<file path="src/rtl/alu_muldiv.sv">
// -----------------------------------------------------------------------------
// alu_muldiv
//   Multiply/divide unit beside the EX-stage ALU. Owns the HI/LO registers and
//   runs multi-cycle MULT/MULTU (fixed latency MUL_LAT) and DIV/DIVU (restoring
//   shift-subtract, WIDTH+1 cycles). MTHI/MTLO write HI/LO in a single edge.
//
//   Optional feature macro: ALU_MULDIV_MADD_EN
//     When defined, op codes 0110..1001 (MADD/MADDU/MSUB/MSUBU) accumulate the
//     product into {hi,lo} at the final multiply edge. When undefined, those
//     codes are no-ops and the accumulate adder is not built.
//
//   Parameters
//     WIDTH    operand and HI/LO width (even, >= 8)
//     MUL_LAT  cycles busy stays high for a multiply (1..63)
//
//   Ports
//     clk      clock, rising edge
//     reset_n  asynchronous active-low reset
//     start    request strobe, sampled only while busy is low
//     op       operation code
//     A        rs operand / dividend / MTHI-MTLO source
//     B        rt operand / divisor
//     busy     multi-cycle operation in flight
//     hi, lo   HI and LO registers
// -----------------------------------------------------------------------------
module alu_muldiv #(
    parameter int WIDTH   = 32,
    parameter int MUL_LAT = 5
) (
    input  logic             clk,
    input  logic             reset_n,
    input  logic             start,
    input  logic [3:0]       op,
    input  logic [WIDTH-1:0] A,
    input  logic [WIDTH-1:0] B,
    output logic             busy,
    output logic [WIDTH-1:0] hi,
    output logic [WIDTH-1:0] lo
);

    // One counter serves both the multiply latency and the divide bit count.
    localparam int CNT_MAX = (WIDTH > MUL_LAT) ? WIDTH : MUL_LAT;
    localparam int CW      = $clog2(CNT_MAX + 1);

    typedef enum logic [1:0] {
        S_IDLE,
        S_MUL,
        S_DIV,
        S_DIV_FIX
    } state_e;

    typedef enum logic [3:0] {
        OP_MULT  = 4'b0000,
        OP_MULTU = 4'b0001,
        OP_DIV   = 4'b0010,
        OP_DIVU  = 4'b0011,
        OP_MTHI  = 4'b0100,
        OP_MTLO  = 4'b0101,
        OP_MADD  = 4'b0110,
        OP_MADDU = 4'b0111,
        OP_MSUB  = 4'b1000,
        OP_MSUBU = 4'b1001
    } op_e;

    state_e             state_q, state_d;
    logic [CW-1:0]      cnt_q, cnt_d;
    logic [2*WIDTH-1:0] prod_q, prod_d;
    // Dividend bits leave the top of quo_q while quotient bits enter the bottom.
    logic [WIDTH-1:0]   quo_q, quo_d;
    logic [WIDTH-1:0]   rem_q, rem_d;
    logic [WIDTH-1:0]   dvs_q, dvs_d;
    logic               neg_quo_q, neg_quo_d;
    logic               neg_rem_q, neg_rem_d;
    logic               div0_q, div0_d;
    logic [WIDTH-1:0]   hi_q, hi_d;
    logic [WIDTH-1:0]   lo_q, lo_d;
`ifdef ALU_MULDIV_MADD_EN
    logic               acc_q, acc_d;
    logic               sub_q, sub_d;
    logic [2*WIDTH-1:0] hilo;
`endif

    logic               mul_sgn;
    logic               div_sgn;
    logic [2*WIDTH-1:0] a_ext, b_ext, product;
    logic [WIDTH-1:0]   a_abs, b_abs;
    logic [WIDTH:0]     rem_sh, trial;

    // Operand conditioning and the divide datapath step.
    always_comb begin
        mul_sgn = (op == OP_MULT) || (op == OP_MADD) || (op == OP_MSUB);
        div_sgn = (op == OP_DIV);
        // Extending to 2*WIDTH first makes one unsigned multiplier serve both
        // signednesses: the low 2*WIDTH bits of the product are exact.
        a_ext   = mul_sgn ? {{WIDTH{A[WIDTH-1]}}, A} : {{WIDTH{1'b0}}, A};
        b_ext   = mul_sgn ? {{WIDTH{B[WIDTH-1]}}, B} : {{WIDTH{1'b0}}, B};
        product = a_ext * b_ext;
        // |-2^(WIDTH-1)| wraps to 2^(WIDTH-1), which is still correct unsigned.
        a_abs   = (div_sgn && A[WIDTH-1]) ? -A : A;
        b_abs   = (div_sgn && B[WIDTH-1]) ? -B : B;
        // The shifted remainder needs one extra bit before the trial subtract.
        rem_sh  = {rem_q, quo_q[WIDTH-1]};
        trial   = rem_sh - {1'b0, dvs_q};
    end

`ifdef ALU_MULDIV_MADD_EN
    assign hilo = {hi_q, lo_q};
`endif

    // Next-state and datapath control.
    always_comb begin
        // NOTE: every signal gets a default first, so no path can infer a latch.
        state_d   = state_q;
        cnt_d     = cnt_q;
        prod_d    = prod_q;
        quo_d     = quo_q;
        rem_d     = rem_q;
        dvs_d     = dvs_q;
        neg_quo_d = neg_quo_q;
        neg_rem_d = neg_rem_q;
        div0_d    = div0_q;
        hi_d      = hi_q;
        lo_d      = lo_q;
`ifdef ALU_MULDIV_MADD_EN
        acc_d     = acc_q;
        sub_d     = sub_q;
`endif

        case (state_q)
            S_IDLE: begin
                if (start) begin
                    case (op)
                        OP_MULT, OP_MULTU: begin
                            prod_d  = product;
                            cnt_d   = CW'(MUL_LAT);
                            state_d = S_MUL;
`ifdef ALU_MULDIV_MADD_EN
                            acc_d   = 1'b0;
                            sub_d   = 1'b0;
`endif
                        end
`ifdef ALU_MULDIV_MADD_EN
                        OP_MADD, OP_MADDU, OP_MSUB, OP_MSUBU: begin
                            prod_d  = product;
                            cnt_d   = CW'(MUL_LAT);
                            state_d = S_MUL;
                            acc_d   = 1'b1;
                            sub_d   = (op == OP_MSUB) || (op == OP_MSUBU);
                        end
`endif
                        OP_DIV, OP_DIVU: begin
                            quo_d     = a_abs;
                            dvs_d     = b_abs;
                            rem_d     = '0;
                            neg_quo_d = div_sgn && (A[WIDTH-1] ^ B[WIDTH-1]);
                            neg_rem_d = div_sgn && A[WIDTH-1];
                            div0_d    = (B == '0);
                            cnt_d     = CW'(WIDTH);
                            state_d   = S_DIV;
                        end
                        OP_MTHI: hi_d = A;
                        OP_MTLO: lo_d = A;
                        default: ;
                    endcase
                end
            end

            S_MUL: begin
                cnt_d = cnt_q - CW'(1);
                if (cnt_q == CW'(1)) begin
`ifdef ALU_MULDIV_MADD_EN
                    if (acc_q) begin
                        {hi_d, lo_d} = sub_q ? (hilo - prod_q) : (hilo + prod_q);
                    end else begin
                        {hi_d, lo_d} = prod_q;
                    end
`else
                    {hi_d, lo_d} = prod_q;
`endif
                    state_d = S_IDLE;
                end
            end

            S_DIV: begin
                cnt_d = cnt_q - CW'(1);
                if (!trial[WIDTH]) begin
                    rem_d = trial[WIDTH-1:0];
                    quo_d = {quo_q[WIDTH-2:0], 1'b1};
                end else begin
                    rem_d = rem_sh[WIDTH-1:0];
                    quo_d = {quo_q[WIDTH-2:0], 1'b0};
                end
                if (cnt_q == CW'(1)) begin
                    state_d = S_DIV_FIX;
                end
            end

            S_DIV_FIX: begin
                // A zero divisor leaves the full dividend magnitude in the
                // remainder, so re-applying the dividend sign returns A in hi.
                lo_d    = div0_q ? '1 : (neg_quo_q ? -quo_q : quo_q);
                hi_d    = neg_rem_q ? -rem_q : rem_q;
                state_d = S_IDLE;
            end

            default: state_d = S_IDLE;
        endcase
    end

    // NOTE: state registers use non-blocking assignments so all of them
    // update together from values sampled before the edge.
    always_ff @(posedge clk or negedge reset_n) begin
        if (!reset_n) begin
            state_q   <= S_IDLE;
            cnt_q     <= '0;
            prod_q    <= '0;
            quo_q     <= '0;
            rem_q     <= '0;
            dvs_q     <= '0;
            neg_quo_q <= 1'b0;
            neg_rem_q <= 1'b0;
            div0_q    <= 1'b0;
            hi_q      <= '0;
            lo_q      <= '0;
`ifdef ALU_MULDIV_MADD_EN
            acc_q     <= 1'b0;
            sub_q     <= 1'b0;
`endif
        end else begin
            state_q   <= state_d;
            cnt_q     <= cnt_d;
            prod_q    <= prod_d;
            quo_q     <= quo_d;
            rem_q     <= rem_d;
            dvs_q     <= dvs_d;
            neg_quo_q <= neg_quo_d;
            neg_rem_q <= neg_rem_d;
            div0_q    <= div0_d;
            hi_q      <= hi_d;
            lo_q      <= lo_d;
`ifdef ALU_MULDIV_MADD_EN
            acc_q     <= acc_d;
            sub_q     <= sub_d;
`endif
        end
    end

    assign busy = (state_q != S_IDLE);
    assign hi   = hi_q;
    assign lo   = lo_q;

endmodule

</file>
<file path="config.mk">
export PLATFORM = ihp-sg13g2
export DESIGN_NAME = alu_muldiv
export DESIGN_NICKNAME = d
export VERILOG_FILES = /design/src/rtl/alu_muldiv.sv
export SDC_FILE = /design/constraint.sdc
export NUM_CORES = 2
export LEC_CHECK = 0
export CORE_AREA = 18 18 591 594
export CTS_CLUSTER_SIZE = 7
export DETAILED_ROUTE_END_ITERATION = 10
export DIE_AREA = 0 0 609 612
export DONT_BUFFER_PORTS = 1
export SETUP_SLACK_MARGIN = 0.05
export SKIP_CTS_REPAIR_TIMING = 1
export SYNTH_ARGS = -nofsm -noshare
export SYNTH_HDL_FRONTEND = slang
export SYNTH_SLANG_ARGS = --single-unit
export TNS_END_PERCENT = 20
</file>
<file path="constraint.sdc">
create_clock -name clk -period 16.3 [get_ports clk]
set_input_delay 3.26 -clock clk [delete_from_list [all_inputs] [get_ports clk]]
set_output_delay 3.26 -clock clk [all_outputs]
set_load 0.05 [all_outputs]
</file>
[Word level (Yosys, flattened, before mapping)]
Cells that the tools add are included.
Storage, ports and cells
  bits in registers: 235
  input bits: 71
  output and inout port bits: 65
Cells by class
  add/subtract/negate cells: 6
  $mul: 1
  eq/ne operators: 18
  mux-type cells: 31
  bitwise gates (word level): 1
  reductions and logical operators: 22
Operators with widths (number)
  two-way mux 32 bit: 16
  one-hot mux 32 bit (3 select lines): 2
  two-way mux 64 bit: 2
  negation 32 bit: 4
  one-hot mux 32 bit (2 select lines): 2
  multiplier 64 x 64 -> 64 bit: 1
  subtractor 33 x 32 -> 33 bit: 1
  zero test 32 bit: 1
  one-hot mux 6 bit (2 select lines): 2
  equality test 4 x 3 -> 1 bit, second input constant: 3
  AND reduction 3 bit: 4
  AND reduction 4 bit: 3
  equality test 4 x 2 -> 1 bit, second input constant: 2
  one-hot mux 2 bit (4 select lines): 1
  equality test 6 x 1 -> 1 bit, second input constant: 1
  two-way mux 2 bit: 3
  two-way mux 6 bit: 1
  inequality test 2 x 1 -> 1 bit, second input constant: 3
  inequality test 2 bit, second input constant: 3
  nonzero test 2 bit: 3
  OR reduction 2 bit: 3
  subtractor 6 x 1 -> 6 bit, second input constant: 1
  equality test 2 bit, second input constant: 2
  equality test 4 x 1 -> 1 bit, second input constant: 1
  11 further kinds: 14

[Depth between registers and ports, before layout]
  word-level depth: 6
  depth in mapped cells: 52

[Worst setup path before layout]
No wires, ideal clock.
  kind: input to register
  start point: in B[2]
  end point: reg prod_q[63]
  data arrival time: 8230 ps
  data required time: 16174 ps
  setup slack: 7944 ps
  stages on the path: 48
  path buffers: 13
  cells stage by stage: buf_8 -> buf_16 -> or3_1 -> buf_2 -> nand2_1 -> xnor2_1 -> buf_2 -> mux2_1 -> buf_2 -> xnor2_1 -> xnor2_1 -> xor2_1 -> xnor2_1 -> xor2_1 -> xnor2_1 -> buf_2 -> mux2_1 -> a21oi_1 -> (+12 left out) -> a221oi_1 -> buf_1 -> and3_1 -> o21ai_1 -> a221oi_1 -> buf_2 -> nand3b_1 -> a21oi_2 -> o21ai_1 -> a21oi_2 -> o21ai_1 -> a22oi_1 -> o21ai_1 -> a22oi_1 -> buf_4 -> o21ai_1 -> mux2_1 -> nor3_2
On the way
  word-level cells in the longest chain between the ends: 2
Ends and longest elaborated chain
  start: declaration: RTL line 35  | input logic [WIDTH-1:0] B,
  two-way mux 64 bit: RTL line 96  | b_ext = mul_sgn ? {{WIDTH{B[WIDTH-1]}}, B} : {{WIDTH{1'b0}}, B};
  multiplier 64 x 64 -> 64 bit: RTL line 97  | product = a_ext * b_ext;
  end signal: assignment: RTL line 232  | prod_q <= prod_d;
  end: declaration: RTL line 67  | logic [2*WIDTH-1:0] prod_q, prod_d;
Every way passes these cells.
A chain may end at the register's enable or synchronous reset.

[Final worst setup path]
  start point: in op[3]
  end point: reg prod_q[63]
On the way
  word-level cells in the longest chain between the ends: 5
Ends and longest elaborated chain
  start: declaration: RTL line 33  | input logic [3:0] op,
  equality test 4 x 3 -> 1 bit or zero test 4 bit (tied branches): RTL line 91, 132
  logical OR 1 bit (2 in a row): RTL line 91  | mul_sgn = (op == OP_MULT) || (op == OP_MADD) || (op == OP_MSUB);
  two-way mux 64 bit (on tied branches): RTL line 95, 96
  multiplier 64 x 64 -> 64 bit: RTL line 97
Parallel ways exist; a longest one is shown, timed or not.

==> impl_metrics.toml <==
[logic_synthesis]
netlist_instances = 14770
synthFlopType = "dfrbpq_1"
synth-xor-area-share_pct = 25.28
yosys.area_share.simple_pct = 29.66
synth-compound-area-share_pct = 21.42
yosys-top-cells-count = "2,195 x nand2_1, 2,141 x xnor2_1, 1,551 x o21ai_1"
synth_top_area_share_pct = 19.04
yosysTopAreaCell = "xnor2_1"
ys_ff_latch = 235
synth.yosys.warnings = 1
synth.area.top_cells = "xnor2_1 19%, nand2_1 9.8%, o21ai_1 8.6%, dfrbpq_1 7.1%, xor2_1 6.2%"
ys_types = 40
yosysMostFrequentCell = "nand2_1"
syn_area_per_cell_um2 = 11.06
seq_area_frac_synth_pct = 7.052
netlist_area_mm2 = 0.1633
synth.net_count = 14840
synth_comb_area_leader = "simple AND/OR/NAND/NOR gates"
synthMuxAreaShare_pct = 1.326

[critical_path]
critPathMostFrequentCell = "o21ai_1"
cp_slowest_cell = "xnor2_1"
crit_family = "compound AO/OA/AOI/OAI gates"
crit_path_end = "prod_q[63]"
reg2reg_slack_ns = 10.65
crit_buf_inv = 1
crit_start = "op[3]"
cp-end-kind = "flop"
rr_endpoint = "rem_q[0]"
arrival_ns = 10.39
rr_startpoint = "quo_q[31]"
crit_fanout = 8
worstPathRequired_ns = 16.44
cp-start-kind = "input port"
r2r_cells = 38
worstSetupPathType = "input port to flop"
path_depth = 33
crit_path_max_incr_delay_ns = 0.59

[clocking]
htreeDepth = 3
cts.sinks = 235
clkTransAtPathRegs_ns = 0.02
cts_tree = "done"
cts.path.max_buffers = 3
cts_made_buffers = 43
clock_latency_ns = 0.27
cts_root_buf = "buf_16"

[sta]
finalSetupViolations = 0
max_freq_mhz = 97.55
setup_tns_ns = 0
layout_min_cycle_time_ns = 10.25
finClkSkew_ns = 0.007215
worst_slew_pin_slew_ns = 0.8662
drv_fanout = 0
finalHoldViolCount = 0
slew_headroom_pct = 65.45
period_share_pct = 62.89
slew_viol_final = 0
fin_ws_ns = 6.049
rsz0062_at_grt = "no"

[finish]
drive_above_1_share_pct = 0.8989
area_growth_pct = -11.68
num-fill-cells = 21470
n_antenna_cell = 0
multi_input_area_mm2 = 0.1268
stdcell_area_mm2 = 0.1442
layout.nets = 13080
seqCellArea_mm2 = 0.01151
fin_util_pct = 43.83

[placement]
post-place-ws_ns = 5.956
portBuffers = 0
finalWeightedCongestion = 0.6150
dpl_cell_area_mm2 = 0.1420
post-dp-hpwl_um = 314000

[global_route]
grt_pass1_wl_um = 609200
grt.total_usage_pct = 13.78
grt_pass1_vias = 83780
grt_overflow = 0
grt_max_degree = 236
antenna_found_initial = 1

[detailed_routing]
dr.first_iter.drc_count = 7593
ant_nets = 0
vias_per_cell = 7.205
wl_per_cell_um = 32.38
dr_total_vias = 93790
drt_wl_total_um = 421400
post-route-drc-count = 0
dr.pass1.iters = 6

[floorplan]
tap_cells = 0
start_util_pct = 49.62
core-area_mm2 = 0.3290
ios = 136
die_x_um = 609
die_area_mm2 = 0.3727
fp-row-count = 152
die_h_um = 612

[status]
outcome = "completed"

[min_path]
min_path_type = "flop to flop"

[run]
max_cap_viol_count = 0
registers in the layout (all words and copies together), names as in the netlist:
signal     count
div0_q         1
rem_q         32
lo            32
prod_q        64
neg_rem_q      1
state_q        2
quo_q         32
neg_quo_q      1
dvs_q         32
cnt_q          6
hi            32
how the worst min path moves through the flow:
stage,startpoint,end,slack (ns),depth (start not counted)
2_1_floorplan,prod_q[46],prod_q[46],0.26,2
3_5_place_dp,prod_q[6],prod_q[6],0.28,2
4_1_cts,prod_q[6],prod_q[6],0.28,2
5_1_grt,prod_q[4],prod_q[4],0.31,2
3_3_place_gp,prod_q[18],prod_q[18],0.27,2
6_report,prod_q[6],prod_q[6],0.28,2
per-stage QoR:
stage,instances,hold WS [ns]
finish,13020,0.2802
global route,13020,0.3065
CTS,13020,0.2843
detailed placement,12970,0.2775
global placement,12970,0.2734
floorplan,14770,0.2621
worst reg2reg max path, delay by kind of cell, from the launching register on:
family          cells  stage delay [ns]
compound gates     23             3.18
simple gates       10             1.30
buf+inv             3             0.57
flops               1             0.25
xor+xnor            2             0.22
layer usage:
metal,global-route usage (%),routed length [um]
Metal4,1.094,39900
Metal5,0.1469,2107
Metal2,30.79,184500
Metal3,23.72,194900
kinds of logic after synthesis:
kind of cell | after synthesis
mux | 116
xor+xnor | 2843
buf+inv | 2374
simple gates | 5691
flops | 235
compound gates | 3507
cell type report:
cell class              instances  share of cell area, %
multi-input cells           12160                  87.96
flip-flops and latches        235                  7.984
clock buffers                  50                  1.558
repair buffers                260                  1.309
inverters                     314                  1.194
cell usage in the layout (no fill, tap or decap), types with 126 or more instances in the layout:
cell type / instances
o21ai_1: 1551
nand2_1: 2195
xnor2_1: 2141
a221oi_1: 176
and2_1: 341
nor2_1: 1039
xor2_1: 702
a21oi_1: 981
nand2b_1: 262
nor3_1: 224
dfrbpq_1: 235
nor2b_1: 175
or2_1: 294
buf_1: 260
or3_1: 141
and3_1: 126
a22oi_1: 397
nand3_1: 305
nand4_1: 334
inv_1: 307
a21o_1: 384
Power is left out: the tool's default activity adds up to more than one toggle a clock period on the data nets, which glitch-free logic cannot reach.
